### src/rtl/stopwatch_pkg.sv
// Shared types and default parameters for the stopwatch controller slice.
package stopwatch_pkg;

    typedef enum logic [1:0] {
        IDLE  = 2'd0,
        RUN   = 2'd1,
        SPLIT = 2'd2,
        PAUSE = 2'd3
    } sw_state_e;

    localparam int unsigned DEF_DATA_WIDTH = 16;
    localparam int unsigned DEF_MAX        = 99;
    localparam int unsigned DEF_PRESCALE   = 4;
    localparam int unsigned DEF_LAP_DEPTH  = 4;

endpackage

### src/rtl/stopwatch_ctrl_if.sv
// Button inputs and display/lap outputs of the stopwatch controller.
interface stopwatch_ctrl_if #(
    parameter int unsigned DATA_WIDTH = 16
);
    logic                  ss_btn;
    logic                  lap_btn;
    logic                  lap_rd;
    logic [DATA_WIDTH-1:0] count;
    logic [DATA_WIDTH-1:0] display;
    logic                  running;
    logic                  wrap;
    logic                  lap_valid;
    logic [DATA_WIDTH-1:0] lap_data;
    logic                  lap_full;

    modport master (
        output ss_btn, lap_btn, lap_rd,
        input  count, display, running, wrap, lap_valid, lap_data, lap_full
    );

    modport slave (
        input  ss_btn, lap_btn, lap_rd,
        output count, display, running, wrap, lap_valid, lap_data, lap_full
    );
endinterface

### src/rtl/stopwatch_ctrl_lap_fifo.sv
// Show-ahead lap FIFO: dout presents the head whenever valid, zero when empty.
// A push into a full FIFO is dropped unless a pop happens in the same cycle.
module lap_fifo #(
    parameter int unsigned WIDTH = 16,
    parameter int unsigned DEPTH = 4
) (
    input  logic             clk,
    input  logic             resetn,
    input  logic             push,
    input  logic             pop,
    input  logic             flush,
    input  logic [WIDTH-1:0] din,
    output logic [WIDTH-1:0] dout,
    output logic             valid,
    output logic             full
);
    localparam int unsigned AW = $clog2(DEPTH);

    logic [WIDTH-1:0] mem [DEPTH];
    logic [AW-1:0]    rd_ptr;
    logic [AW-1:0]    wr_ptr;
    logic [AW:0]      used;
    logic             do_push;
    logic             do_pop;

    assign valid   = (used != '0);
    assign full    = (used == (AW+1)'(DEPTH));
    assign do_pop  = pop && valid;
    assign do_push = push && (!full || do_pop);
    assign dout    = valid ? mem[rd_ptr] : '0;

    // Pointer and occupancy bookkeeping; flush empties the FIFO.
    always_ff @(posedge clk or negedge resetn) begin
        if (!resetn) begin
            rd_ptr <= '0;
            wr_ptr <= '0;
            used   <= '0;
        end else if (flush) begin
            rd_ptr <= '0;
            wr_ptr <= '0;
            used   <= '0;
        end else begin
            if (do_pop)  rd_ptr <= rd_ptr + AW'(1);
            if (do_push) wr_ptr <= wr_ptr + AW'(1);
            case ({do_push, do_pop})
                2'b10:   used <= used + (AW+1)'(1);
                2'b01:   used <= used - (AW+1)'(1);
                default: used <= used;
            endcase
        end
    end

    // Storage write; contents beyond the occupancy window are don't-care.
    always_ff @(posedge clk) begin
        if (do_push && !flush) mem[wr_ptr] <= din;
    end
endmodule

### src/rtl/stopwatch_ctrl.sv
// Stopwatch sequencing controller: start/stop/split/clear FSM, prescaled
// wrap-around counter and frozen split display.
// Optional lap FIFO enabled by defining STOPWATCH_LAP_FIFO_EN.
module stopwatch_ctrl
    import stopwatch_pkg::*;
#(
    parameter int unsigned DATA_WIDTH = DEF_DATA_WIDTH,
    parameter int unsigned MAX        = DEF_MAX,
    parameter int unsigned PRESCALE   = DEF_PRESCALE,
    parameter int unsigned LAP_DEPTH  = DEF_LAP_DEPTH
) (
    input logic             clk,
    input logic             resetn,
    stopwatch_ctrl_if.slave bus
);
    localparam int unsigned           PS_W    = (PRESCALE > 1) ? $clog2(PRESCALE) : 1;
    localparam logic [PS_W-1:0]       PS_LAST = PS_W'(PRESCALE - 1);
    localparam logic [DATA_WIDTH-1:0] CNT_MAX = DATA_WIDTH'(MAX);

    sw_state_e             state_q;
    sw_state_e             state_d;
    logic [PS_W-1:0]       prescale_q;
    logic [DATA_WIDTH-1:0] count_q;
    logic [DATA_WIDTH-1:0] split_q;
    logic                  wrap_q;
    logic                  active;
    logic                  tick;
    logic                  start;
    logic                  capture;
    logic                  clear;

    assign active = (state_q == RUN) || (state_q == SPLIT);

    // State register.
    always_ff @(posedge clk or negedge resetn) begin
        if (!resetn) state_q <= IDLE;
        else         state_q <= state_d;
    end

    // Next state and per-cycle control strobes; ss_btn has priority over lap_btn.
    always_comb begin
        state_d = state_q;
        start   = 1'b0;
        capture = 1'b0;
        clear   = 1'b0;
        tick    = active && (prescale_q == PS_LAST);
        case (state_q)
            IDLE: begin
                if (bus.ss_btn) begin
                    state_d = RUN;
                    start   = 1'b1;
                end
            end
            RUN, SPLIT: begin
                if (bus.ss_btn) begin
                    state_d = PAUSE;
                end else if (bus.lap_btn) begin
                    state_d = SPLIT;
                    capture = 1'b1;
                end
            end
            PAUSE: begin
                if (bus.ss_btn) begin
                    state_d = RUN;
                end else if (bus.lap_btn) begin
                    state_d = IDLE;
                    clear   = 1'b1;
                end
            end
            default: state_d = IDLE;
        endcase
    end

    // Prescaler, count, split capture and wrap pulse; the current state governs the tick.
    always_ff @(posedge clk or negedge resetn) begin
        if (!resetn) begin
            prescale_q <= '0;
            count_q    <= '0;
            split_q    <= '0;
            wrap_q     <= 1'b0;
        end else begin
            wrap_q <= tick && (count_q == CNT_MAX);
            if (capture) split_q <= count_q;
            if (clear) begin
                prescale_q <= '0;
                count_q    <= '0;
            end else begin
                if (start) begin
                    prescale_q <= '0;
                end else if (active) begin
                    prescale_q <= tick ? '0 : prescale_q + PS_W'(1);
                end
                if (tick) begin
                    count_q <= (count_q == CNT_MAX) ? '0 : count_q + DATA_WIDTH'(1);
                end
            end
        end
    end

    assign bus.count   = count_q;
    assign bus.display = (state_q == SPLIT) ? split_q : count_q;
    assign bus.running = active;
    assign bus.wrap    = wrap_q;

`ifdef STOPWATCH_LAP_FIFO_EN
    lap_fifo #(
        .WIDTH (DATA_WIDTH),
        .DEPTH (LAP_DEPTH)
    ) u_lap_fifo (
        .clk    (clk),
        .resetn (resetn),
        .push   (capture),
        .pop    (bus.lap_rd),
        .flush  (clear),
        .din    (count_q),
        .dout   (bus.lap_data),
        .valid  (bus.lap_valid),
        .full   (bus.lap_full)
    );
`else
    assign bus.lap_data  = '0;
    assign bus.lap_valid = 1'b0;
    assign bus.lap_full  = 1'b0;
`endif
endmodule

### src/flat_wrapper.sv
// flat-port wrapper written by rule: the top's interface ports become plain ports
module stopwatch_ctrl_flat import stopwatch_pkg::*;
#(
    parameter int unsigned DATA_WIDTH = DEF_DATA_WIDTH,
    parameter int unsigned MAX        = DEF_MAX,
    parameter int unsigned PRESCALE   = DEF_PRESCALE,
    parameter int unsigned LAP_DEPTH  = DEF_LAP_DEPTH
)
  (clk, resetn, bus_ss_btn, bus_lap_btn, bus_lap_rd, bus_count, bus_display, bus_running, bus_wrap, bus_lap_valid, bus_lap_data, bus_lap_full);
  stopwatch_ctrl_if #(.DATA_WIDTH(DATA_WIDTH)) bus_i ();
  input logic clk;
  input logic resetn;
  input wire logic [$bits(bus_i.ss_btn)-1:0] bus_ss_btn;
  input wire logic [$bits(bus_i.lap_btn)-1:0] bus_lap_btn;
  input wire logic [$bits(bus_i.lap_rd)-1:0] bus_lap_rd;
  output wire logic [$bits(bus_i.count)-1:0] bus_count;
  output wire logic [$bits(bus_i.display)-1:0] bus_display;
  output wire logic [$bits(bus_i.running)-1:0] bus_running;
  output wire logic [$bits(bus_i.wrap)-1:0] bus_wrap;
  output wire logic [$bits(bus_i.lap_valid)-1:0] bus_lap_valid;
  output wire logic [$bits(bus_i.lap_data)-1:0] bus_lap_data;
  output wire logic [$bits(bus_i.lap_full)-1:0] bus_lap_full;
  assign bus_i.ss_btn = bus_ss_btn;
  assign bus_i.lap_btn = bus_lap_btn;
  assign bus_i.lap_rd = bus_lap_rd;
  assign bus_count = bus_i.count;
  assign bus_display = bus_i.display;
  assign bus_running = bus_i.running;
  assign bus_wrap = bus_i.wrap;
  assign bus_lap_valid = bus_i.lap_valid;
  assign bus_lap_data = bus_i.lap_data;
  assign bus_lap_full = bus_i.lap_full;
  stopwatch_ctrl #(.DATA_WIDTH(DATA_WIDTH), .MAX(MAX), .PRESCALE(PRESCALE), .LAP_DEPTH(LAP_DEPTH)) u_core (.clk(clk), .resetn(resetn), .bus(bus_i));
endmodule
### config.mk
export PLATFORM = ihp-sg13g2
export DESIGN_NAME = stopwatch_ctrl_flat
export DESIGN_NICKNAME = d
export VERILOG_FILES = /design/src/rtl/stopwatch_pkg.sv /design/src/rtl/stopwatch_ctrl_if.sv /design/src/rtl/stopwatch_ctrl_lap_fifo.sv /design/src/rtl/stopwatch_ctrl.sv /design/src/flat_wrapper.sv
export SDC_FILE = /design/constraint.sdc
export NUM_CORES = 1
export LEC_CHECK = 0
export ABC_AREA = 1
export CAP_MARGIN = 20
export CELL_PAD_IN_SITES_DETAIL_PLACEMENT = 0
export CELL_PAD_IN_SITES_GLOBAL_PLACEMENT = 2
export CORE_UTILIZATION = 34
export CTS_BUF_LIST = sg13g2_buf_16
export DETAILED_ROUTE_END_ITERATION = 16
export DONT_BUFFER_PORTS = 1
export PLACE_DENSITY_LB_ADDON = 0.12
export SYNTH_ARGS = -nofsm -noshare
export SYNTH_HDL_FRONTEND = slang
export SYNTH_SLANG_ARGS = --single-unit
### constraint.sdc
create_clock -name clk -period 1.3 [get_ports clk]
set_input_delay 0.13 -clock clk [delete_from_list [all_inputs] [get_ports clk]]
set_output_delay 0.13 -clock clk [all_outputs]
set_load 0.05 [all_outputs]
==> results by group, run 1 <==
STA
  – Max-fanout violation count: 0
  – Final hold violations: 0
  – Setup ws final: 0.0216 ns
  – Max-slew violation count: 0
  – Final hold slack: 0.0661 ns
  – Slew of the pin with the lowest slew margin: 0.314 ns
  – Min Tclk post-route: 1.28 ns
  – Fmax: approximately 780 MHz
  – Clk_skew: 0.00350 ns
  – Setup violations, final: 0
  – Fin crit share: 0.983
  – Unrepaired setup endpoints after global routing: yes
  – Worst rel slew slack: 0.875

Drt
  – Via density: 5.51
  – Total Wirelength: 7.31 mm
  – DRC violations left: 0
  – 1st-pass router iterations: 4
  – Initial DRC Count: 95
  – Routed Metal3 length: 3.48 mm
  – Wire per inst: 23.8 um
  – Routed vias: 1,691
  – WL Metal2: 3.74 mm
  – Metal4 WL post-DR: between 90 and 100 um
  – Antenna-violating nets left: 0

Setup path
  – FF-to-FF Start: u_core.bus.count[2]
  – Slowest-stage cell, CP: dfrbpq_2
  – CP required: 1.34 ns
  – Worst setup path class: flip-flop to flip-flop
  – Worst setup SP type: flip-flop
  – Critical Path Sink Type: flip-flop
  – Largest stage delay on the critical path: 0.19 ns
  – Worst R2R End: u_core.bus.count[13]
  – CP max FO: 4
  – Critical Path AT: between 1 and 1.5 ns
  – R2r setup slk: between 0.02 and 0.025 ns
  – R2R depth: 10
  – Critical-path cell list: nand2_2 > nor2_2 > nand3_1 > nor3_2 > nand3_1 > buf_4 > nor3_2 > and2_1 > buf_1 > nor2_1
  – CP Launch Point: u_core.bus.count[2]

CTS
  – Clock latency on the worst-skew pair: approximately 0.16 ns
  – Clock Sinks: 37
  – Max H-tree Level: 3
  – Root Driver: buf_16
  – CTS tree: done
  – CTS Buf Count: 9
  – Reg clk slew, reported paths: roughly 0.020 ns
  – Longest Clk Path Bufs: 2

Synth
  – Synth top area share: 0.536
  – Synth cell types: 23
  – Synth top cells by count: 37 x dfrbpq_1, 34 x nor2_1, 29 x nand2_1, 28 x inv_1, 25 x buf_1
  – Gate count of the mapped netlist: 232
  – Synth top area cells: dfrbpq_1 54%, nor2_1 7.3%, nand2_1 6.2%, buf_1 5.4%, a21oi_1 5.1%
  – Synth area leader: dfrbpq_1
  – Seq/Total Area, Yosys: 0.536
  – Count leader, synth: dfrbpq_1
  – Post-Syn Area: about 3400 sq um
  – Yosys warns: 1
  – Synth Flop Type: dfrbpq_1
  – Yosys reg bits: 37
  – Avg Synthesized Cell Area: 14.6 sq um

GRT
  – Remaining Overflow, GRT: 0
  – First-pass GRT wire length: about 11 mm
  – Antenna violations before repair: 0
  – Most crowded layer after global routing: Metal2
  – Total Routing Usage GR: 0.0564
  – Metal2 usage: 0.134
  – Metal3 Usage GRT: 0.0955
  – Largest net degree at the start of global routing: 38
  – Vias in the first global route: 1,721
  – GRT Metal4 Usage: 0

Die
  – Core area: ~9800 sq um
  – Tapcell Cnt: 0
  – DIE WIDTH: 135 um
  – Row cnt: 26
  – Starting Density: 0.347
  – Die Height: 135 um
  – Num ports: 57
  – Die area: 18,200 sq um

Placed design
  – PortBufs: 0
  – RD Place Congestion: 0.491
  – DP HPWL: 5.59 mm
  – Post-DP Area: 3870 sq um
  – Setup WS pre-CTS: -0.0367 ns

Pwr
  – Leak pwr: 0.358 uW
  – Pwr Total: ~4800 uW
  – PD cells: 1080 nW/um^2
  – VDD IR max: roughly 0.007 V

Layout
  – Sequential cell area: 1820 sq um
  – Area Growth Syn to Fin: 30.3%
  – N_diodes: 0
  – Final instance area: roughly 4400 sq um
  – Core Util, Final: 0.452
  – Area occupied by multi-input gates: 1250 sq um
  – Final net count: 308
  – Layout cell share with drive strength beyond 1: 0.140
  – Fill cells: 610

Min path
  – Worst Hold Class: primary input to async pin

Flow run
  – Max_cap viols: 0

Outcome
  – Status: finished, final reports clean
## placed cells by master, fill, tap and decap left out, types with 9 or more instances in the layout
cell type,count
nor3_1,14
inv_1,33
buf_1,51
nand2_1,26
buf_2,10
a21oi_1,19
o21ai_1,19
buf_16,9
tielo,18
nor2_1,31
dfrbpq_1,31
## layout make-up
cell class                      instances  share of cell area
Sequential cell                        37               0.414
Multi-Input combinational cell        141               0.284
Timing Repair Buffer                   68               0.138
Clock buffer                            9              0.0926
Inverter                               28              0.0350
Tie cell                               18              0.0296
Clock inverter                          6             0.00741
## cells by family after synthesis
kind of cell,share of synthesized area
AND/OR/NAND/NOR,0.236
buffers and inverters,0.0987
AO/OA/AOI/OAI,0.118
flip-flops,0.536
XOR/XNOR,0.00858
other,0.00214
## routing by layer
metal   up-vias  share of wire
Metal5        -              0
Metal2      774           0.51
Metal4        0          0.013
Metal3       20           0.48
Metal1      897              -
## where the power goes
group | switching, uW | internal, uW
Sequential | 108 | 1950
Combinational | 906 | 382
Clock | 408 | 1020
## registers in the layout (all words and copies together), names as in the netlist
register / flops
u_core.bus.wrap: 1
u_core.state_q: 2
u_core.split_q: 16
u_core.bus.count: 16
u_core.prescale_q: 2
## stage by stage
step	std cells	TNS, ns
floorplan	249	-1.89
global placement	284	-0.000486
detailed placement	284	-0.0682
CTS	301	0
global route	307	-0.178
finish	307	0
## repair_timing
item / CTS / global route
hold buffers: 0 / 0
setup buffers: 2 / 6
pin swaps: 2 / 6
setup endpoints to repair: 2 / 22
gates resized for setup: 0 / 13
## worst max-delay path by stage
| stage | end | slack (ns) | depth (start not counted) |
|---|---|---|---|
| finish | u_core.bus.count[13] | 0.02 | 10 |
| global route | u_core.bus.count[13] | -0.06 | 10 |
| CTS | u_core.bus.count[14] | 0.005 | 10 |
| detailed placement | u_core.bus.count[14] | -0.04 | 9 |
| global placement | u_core.bus.count[14] | -0.0005 | 9 |
| floorplan | u_core.bus.count[14] | -0.34 | 8 |
## worst max-delay path, delay by kind of cell, from the launching register on
| kind | cells | cell delay [ns] |
|---|---|---|
| buf+inv | 2 | 0.19 |
| flops | 1 | 0.19 |
| simple gates | 8 | 0.80 |
(Power assumes the default switching activity.)
==> run 2: changes to the inputs <==
ABC_AREA = not set   (was 1)
CORE_UTILIZATION = 37   (was 34)
SYNTH_HIERARCHICAL = 1   (was not set)
==> results by group, run 2 <==
Outcome
  – Status: finished, final reports clean (unchanged)

Layout
  – Commonest non-fill, non-tap cell in the layout: dfrbpq_1 (was buf_1)
  – Non-Filler Instances: 250 (was 307)
  – Most frequent cells in the layout: 32 x dfrbpq_1, 29 x mux2_1, 24 x buf_1 (was 51 x buf_1, 33 x inv_1, 31 x nor2_1, 31 x dfrbpq_1, 26 x nand2_1)
  – N_diodes: 0 (unchanged)
  – Final net count: 250 (was 308)
  – Layout cell share with drive strength beyond 1: 0.168 (was 0.140)
  – Core Util, Final: 0.489 (was 0.452)
  – Area Growth Syn to Fin: 26.2% (was 30.3%)

Synth
  – Avg Synthesized Cell Area: 18.4 sq um (was 14.6 sq um)
  – Synth cell types: 28 (was 23)
  – Synth area leader: dfrbpq_1 (unchanged)
  – Yosys warns: 4 (was 1)
  – Count leader, synth: dfrbpq_1 (unchanged)
  – Synth top cells by count: 37 x dfrbpq_1, 29 x mux2_1, 21 x buf_1, 15 x o21ai_1, 12 x nor2_1 (was 37 x dfrbpq_1, 34 x nor2_1, 29 x nand2_1, 28 x inv_1, 25 x buf_1)
  – Yosys reg bits: 37 (unchanged)
  – Synth top area cells: dfrbpq_1 51%, mux2_1 15%, buf_1 4.2%, o21ai_1 3.8%, xnor2_1 3.2% (was dfrbpq_1 54%, nor2_1 7.3%, nand2_1 6.2%, buf_1 5.4%, a21oi_1 5.1%)
  – Synth top area share: 0.505 (was 0.536)
  – Gate count of the mapped netlist: 195 (was 232)
  – Seq/Total Area, Yosys: 0.505 (was 0.536)
  – Post-Syn Area: 3590 sq um (was 3380 sq um)
  – Synth Flop Type: dfrbpq_1 (unchanged)

Drt
  – Total Wirelength: 7.00 mm (was 7.31 mm)
  – Initial DRC Count: 60 (was 95)
  – Via density: 5.85 (was 5.51)
  – DRC violations left: 0 (unchanged)
  – Wire per inst: 28.0 um (was 23.8 um)
  – Antenna-violating nets left: 0 (unchanged)
  – Routed vias: 1,462 (was 1,691)
  – Metal4 WL post-DR: 52 um (was 92 um)
  – WL Metal2: 3.87 mm (was 3.74 mm)
  – Routed Metal3 length: 3.08 mm (was 3.48 mm)
  – 1st-pass router iterations: 4 (unchanged)

CTS
  – Clock Sinks: 37 (unchanged)
  – Max H-tree Level: 3 (unchanged)
  – Cts hold-fix bufs: 0 (unchanged)
  – Longest Clk Path Bufs: 2 (unchanged)
  – Root Driver: buf_16 (unchanged)
  – Reg clk slew, reported paths: 0.02 ns (about the same)
  – CTS Buf Count: 9 (unchanged)
  – CTS tree: done (unchanged)
  – Post CTS Setup Buffer Count: 0 (was 2)
  – Clock latency on the worst-skew pair: 0.16 ns (about the same)

GRT
  – First-pass GRT wire length: 10.9 mm (was 11.0 mm)
  – Remaining Overflow, GRT: 0 (unchanged)
  – Antenna violations before repair: 0 (unchanged)
  – Largest net degree at the start of global routing: 38 (unchanged)
  – Vias in the first global route: 1,567 (was 1,721)
  – Total Routing Usage GR: 0.0569 (was 0.0564)

STA
  – Setup violations, final: 0 (unchanged)
  – TNS Setup: 0 ns (unchanged)
  – Fmax: 835 MHz (was 782 MHz)
  – Worst rel slew slack: 0.863 (was 0.875)
  – Final hold violations: 0 (unchanged)
  – Min Tclk post-route: 1.20 ns (was 1.28 ns)
  – Unrepaired setup endpoints after global routing: no (was yes)
  – Clk_skew: 0.00294 ns (was 0.00350 ns)
  – Setup ws final: 0.103 ns (was 0.0216 ns)
  – Fin crit share: 0.921 (was 0.983)
  – Max-slew violation count: 0 (unchanged)
  – Slew of the pin with the lowest slew margin: 0.344 ns (was 0.314 ns)
  – Max-fanout violation count: 0 (unchanged)

Setup path
  – FF-to-FF Start: u_core/prescale_q[1] (was u_core.bus.count[2])
  – Worst R2R End: u_core/bus.count[13] (was u_core.bus.count[13])
  – Critical Path Sink Type: output pin (was flip-flop)
  – CP Launch Point: u_core/state_q[0] (was u_core.bus.count[2])
  – CP max FO: 8 (was 4)
  – Worst Setup EP: bus_display[9] (was u_core.bus.count[13])
  – Critical Path AT: 1.07 ns (was 1.32 ns)
  – Worst setup path class: flip-flop to output pin (was flip-flop to flip-flop)
  – CP required: 1.17 ns (was 1.34 ns)
  – R2r setup slk: 0.16 ns (was 0.02 ns)
  – R2R depth: 5 (was 10)
  – Worst setup SP type: flip-flop (unchanged)

Die
  – Row cnt: 25 (was 26)
  – Starting Density: 0.388 (was 0.347)
  – Num ports: 57 (unchanged)
  – Die area: 17,800 sq um (was 18,200 sq um)
  – Core area: 9250 sq um (was 9770 sq um)
  – Tapcell Cnt: 0 (unchanged)
  – DIE WIDTH: 133 um (was 135 um)
  – Die Height: 133 um (was 135 um)

Pwr
  – Leak pwr: 0.327 uW (was 0.358 uW)
  – VDD IR max: 0.00551 V (was 0.00706 V)
  – PD cells: 998 nW/um^2 (was 1080 nW/um^2)
  – Pwr Total: 4520 uW (was 4770 uW)

Placed design
  – Setup WS pre-CTS: 0.135 ns (was -0.0367 ns)
  – Placed cell count: 234 (was 284)
  – PortBufs: 0 (unchanged)
  – DP HPWL: 5.29 mm (was 5.59 mm)
  – RD Place Congestion: 0.538 (was 0.491)

Min path
  – Worst Hold Class: primary input to async pin (unchanged)

Flow run
  – Max_cap viols: 0 (unchanged)
## run 2: cell count changes in the layout (fill, tap and decap cells not counted), sizes merged, moves of 3 or more
cell,delta
a21oi,-9
a221oi,-3
buf,-20
inv,-21
mux2,+29
nand2,-21
nor2,-22
nor3,-13
nor4,+5
o21ai,-4
or3,+7
xnor2,+7
## run 2: report_power, final
part           total [uW]  switching (uW)  internal (uW)
Sequential           1960            88.4           1880
Clock                1430             408           1020
Combinational        1120             665            458
Total                4520            1160           3350
## run 2: layout make-up
cell class,count,area (sq um)
flip-flops and latches,37,1820
tie cells,18,131
inverters,6,34.5
repair buffers,48,602
multi-input cells,125,1490
clock inverters,7,38.1
clock buffers,9,408
fillers,541,4730
## run 2: layer usage
metal / GRT usage / part of all wire / up-vias
Metal1: - / - / 779
Metal2: 0.148 / 0.55 / 667
Metal3: 0.0872 / 0.44 / 16
Metal4: 0 / 0.0074 / 0
Metal5: 0 / 0 / -
## run 2: worst min path at each step
stage / start / endpoint / slack (ns) / cells past startpoint
2_1_floorplan: resetn / u_core/bus.count[10] / 0.23 / 0
3_3_place_gp: bus_ss_btn / u_core/state_q[0] / 0.23 / 1
3_5_place_dp: bus_ss_btn / u_core/state_q[0] / 0.23 / 1
4_1_cts: bus_ss_btn / u_core/state_q[0] / 0.06 / 1
5_1_grt: bus_ss_btn / u_core/state_q[0] / 0.05 / 1
6_report: resetn / u_core/split_q[1] / 0.07 / 0
## run 2: kinds of logic (layout without fill, tap and decap cells)
| family | Yosys count | in the layout | synth area share |
|---|---|---|---|
| AO/OA/AOI/OAI | 27 | 27 | 0.0703 |
| other | 1 | 18 | 0.00202 |
| flip-flops | 37 | 37 | 0.505 |
| XOR/XNOR | 9 | 9 | 0.0364 |
| AND/OR/NAND/NOR | 60 | 60 | 0.161 |
| multiplexers | 29 | 29 | 0.147 |
| buffers and inverters | 32 | 70 | 0.0779 |
## run 2: critical path: stages, from the launching register on
cell and delay [ns]:
dfrbpq_1 0.18, buf_2 0.11, nor2b_2 0.08, buf_8 0.10, buf_1 0.12, mux2_1 0.20
buf_8 0.10
## run 2: repair_timing
action,in CTS,in global routing
hold endpoints to repair,0,0
resized for setup,3,2
endpoints found under the setup margin,10,5
## run 2: metrics by stage
step	area, sq um	hold slack (ns)
2_1_floorplan	3720	0.227
6_report	4530	0.0659
5_1_grt	4530	0.0531
3_5_place_dp	4070	0.232
4_1_cts	4520	0.0569
3_3_place_gp	4070	0.231
==> run 3: changes to the inputs <==
CELL_PAD_IN_SITES_DETAIL_PLACEMENT = not set   (was 0)
CELL_PAD_IN_SITES_GLOBAL_PLACEMENT = not set   (was 2)
CORE_UTILIZATION = 55   (was 37)
==> results by group, run 3 (synthesis gave the netlist of run 2 again) <==
Setup path
  – Slowest-stage cell, CP: buf_1 (was mux2_1)
  – Critical Path AT: 1.06 ns (was 1.07 ns)
  – Worst R2R End: u_core/bus.count[9] (was u_core/bus.count[13])
  – CP delay by family, top: buffers and inverters (unchanged)
  – R2R depth: 5 (unchanged)
  – Critical-path cell list: buf_1 > inv_1 > o21ai_1 > buf_2 (was buf_2 > nor2b_2 > buf_8 > buf_1 > mux2_1 > buf_8)
  – FF-to-FF Start: u_core/prescale_q[0] (was u_core/prescale_q[1])
  – Largest stage delay on the critical path: 0.26 ns (was 0.20 ns)
  – Critical Path Sink Type: output pin (unchanged)
  – CP required: 1.17 ns (about the same)
  – Worst setup SP type: flip-flop (unchanged)
  – Worst setup path class: flip-flop to output pin (unchanged)
  – R2r setup slk: 0.13 ns (was 0.16 ns)
  – Critical path buffers and inverters: 3 (was 4)
  – CP max FO: 4 (was 8)

GRT
  – Vias in the first global route: 1,629 (was 1,567)
  – Antenna violations before repair: 0 (unchanged)
  – Total Routing Usage GR: 0.0712 (was 0.0569)
  – First-pass GRT wire length: 10.9 mm (unchanged)
  – Largest net degree at the start of global routing: 38 (unchanged)
  – Remaining Overflow, GRT: 0 (unchanged)

Die
  – Die Height: 116 um (was 133 um)
  – Tapcell Cnt: 0 (unchanged)
  – DIE WIDTH: 116 um (was 133 um)
  – Starting Density: 0.592 (was 0.388)
  – Num ports: 57 (unchanged)
  – Core area: 6060 sq um (was 9250 sq um)
  – Die area: 13,400 sq um (was 17,800 sq um)
  – Row cnt: 20 (was 25)

Flow run
  – Max_cap viols: 0 (unchanged)

Layout
  – Most frequent cells in the layout: 32 x dfrbpq_1, 29 x buf_1, 29 x mux2_1 (was 32 x dfrbpq_1, 29 x mux2_1, 24 x buf_1)
  – Final net count: 249 (was 250)
  – Area Growth Syn to Fin: 24.7% (was 26.2%)
  – Final instance area: 4470 sq um (was 4530 sq um)
  – Fill cells: 267 (was 541)
  – Commonest non-fill, non-tap cell in the layout: dfrbpq_1 (unchanged)
  – N_diodes: 0 (unchanged)
  – Layout cell share with drive strength beyond 1: 0.145 (was 0.168)

Outcome
  – Status: finished, final reports clean (unchanged)

CTS
  – CTS Buf Count: 9 (unchanged)
  – CTS tree: done (unchanged)
  – Clock latency on the worst-skew pair: 0.16 ns (about the same)
  – Reg clk slew, reported paths: 0.02 ns (about the same)
  – Max H-tree Level: 3 (unchanged)
  – Cts hold-fix bufs: 0 (unchanged)
  – Longest Clk Path Bufs: 2 (unchanged)
  – Root Driver: buf_16 (unchanged)
  – Clock Sinks: 37 (unchanged)

Placed design
  – DP HPWL: 4.98 mm (was 5.29 mm)
  – Setup WS pre-CTS: 0.117 ns (was 0.135 ns)
  – Post-DP Area: 4020 sq um (was 4070 sq um)
  – PortBufs: 0 (unchanged)
  – RD Place Congestion: 0.577 (was 0.538)

Drt
  – Wire per inst: 26.6 um (was 28.0 um)
  – Routed vias: 1,495 (was 1,462)
  – DRC violations left: 0 (unchanged)
  – Metal4 WL post-DR: 87 um (was 52 um)
  – 1st-pass router iterations: 4 (unchanged)
  – Antenna-violating nets left: 0 (unchanged)
  – WL Metal2: 3.68 mm (was 3.87 mm)
  – Total Wirelength: 6.61 mm (was 7.00 mm)
  – Routed Metal3 length: 2.84 mm (was 3.08 mm)
  – Initial DRC Count: 96 (was 60)
  – DR top layer: Metal4 (unchanged)
  – Via density: 6.00 (was 5.85)

STA
  – Clk_skew: 0.00405 ns (was 0.00294 ns)
  – Unrepaired setup endpoints after global routing: no (unchanged)
  – Fin crit share: 0.919 (was 0.921)
  – Max-fanout violation count: 0 (unchanged)
  – Setup violations, final: 0 (unchanged)
  – Fmax: 837 MHz (was 835 MHz)
  – Min Tclk post-route: 1.19 ns (was 1.20 ns)
  – Slew of the pin with the lowest slew margin: 0.336 ns (was 0.344 ns)
  – Final hold slack: 0.0717 ns (was 0.0659 ns)
  – Setup ws final: 0.105 ns (was 0.103 ns)
  – Max-slew violation count: 0 (unchanged)
  – Worst rel slew slack: 0.866 (was 0.863)
  – Final hold violations: 0 (unchanged)
  – TNS Setup: 0 ns (unchanged)

Pwr
  – VDD IR max: 0.00886 V (was 0.00551 V)
  – Comb power frac: 0.239 (was 0.249)
  – Register share of total power: 0.445 (was 0.435)
  – Clock Power Share: 0.316 (about the same)
  – P_int: 3330 uW (was 3350 uW)
  – Pwr Total: 4470 uW (was 4520 uW)
  – P_sw: 1140 uW (was 1160 uW)
  – Leak pwr: 0.134 uW (was 0.327 uW)
  – PD cells: 1000 nW/um^2 (was 998 nW/um^2)
  – Sw frac: 0.255 (was 0.257)

Min path
  – Worst Hold Class: primary input to async pin (unchanged)
[run 3: how the worst max path moves through the flow]
stage | to | depth (start not counted) | start
after floorplan | bus_display[12] | 5 | u_core/state_q[1]
after global placement | u_core/bus.count[10] | 5 | u_core/prescale_q[0]
after detailed placement | u_core/bus.count[11] | 5 | u_core/prescale_q[0]
after CTS | bus_display[0] | 4 | u_core/state_q[1]
after global routing | bus_display[8] | 4 | u_core/bus.count[8]
final | bus_display[8] | 4 | u_core/bus.count[8]
[run 3: power by group through the flow]
| stage | Combinational [uW] | Clock, uW | Sequential (uW) |
|---|---|---|---|
| 3_5_place_dp | 1070 | 0 | 2000 |
| 6_report | 1070 | 1410 | 1990 |
| 4_1_cts | 1070 | 1430 | 1990 |
| 3_3_place_gp | 1040 | 0 | 1990 |
| 5_1_grt | 1150 | 1480 | 2020 |
| 2_1_floorplan | 676 | 0 | 2100 |
[run 3: stage by stage]
step | std cells | util
after floorplan | 212 | -
after global placement | 233 | 0.664
after detailed placement | 233 | 0.664
after CTS | 249 | 0.738
after global routing | 249 | 0.738
final | 249 | 0.738
[run 3: area by class of cell]
| cell class | instances | area, sq um | area share |
|---|---|---|---|
| timing repair buffer | 47 | 550 | 0.123 |
| multi-input combinational | 125 | 1490 | 0.333 |
| sequential | 37 | 1820 | 0.407 |
| inverter | 6 | 34.5 | 0.00770 |
| clock buffer | 9 | 408 | 0.0912 |
| clock inverter | 7 | 38.1 | 0.00852 |
| tie | 18 | 131 | 0.0292 |
[run 3: per-layer routing]
layer   vias to the layer above  global-route usage
Metal5                        -                   0
Metal4                        0                   0
Metal3                       16               0.106
Metal2                      697               0.190
Metal1                      782                   -
[run 3: what timing repair did]
item	in CTS	in global routing
gates resized for setup	0	1
setup endpoints to repair	0	11
setup buffers	0	0
endpoints found under the hold margin	0	0
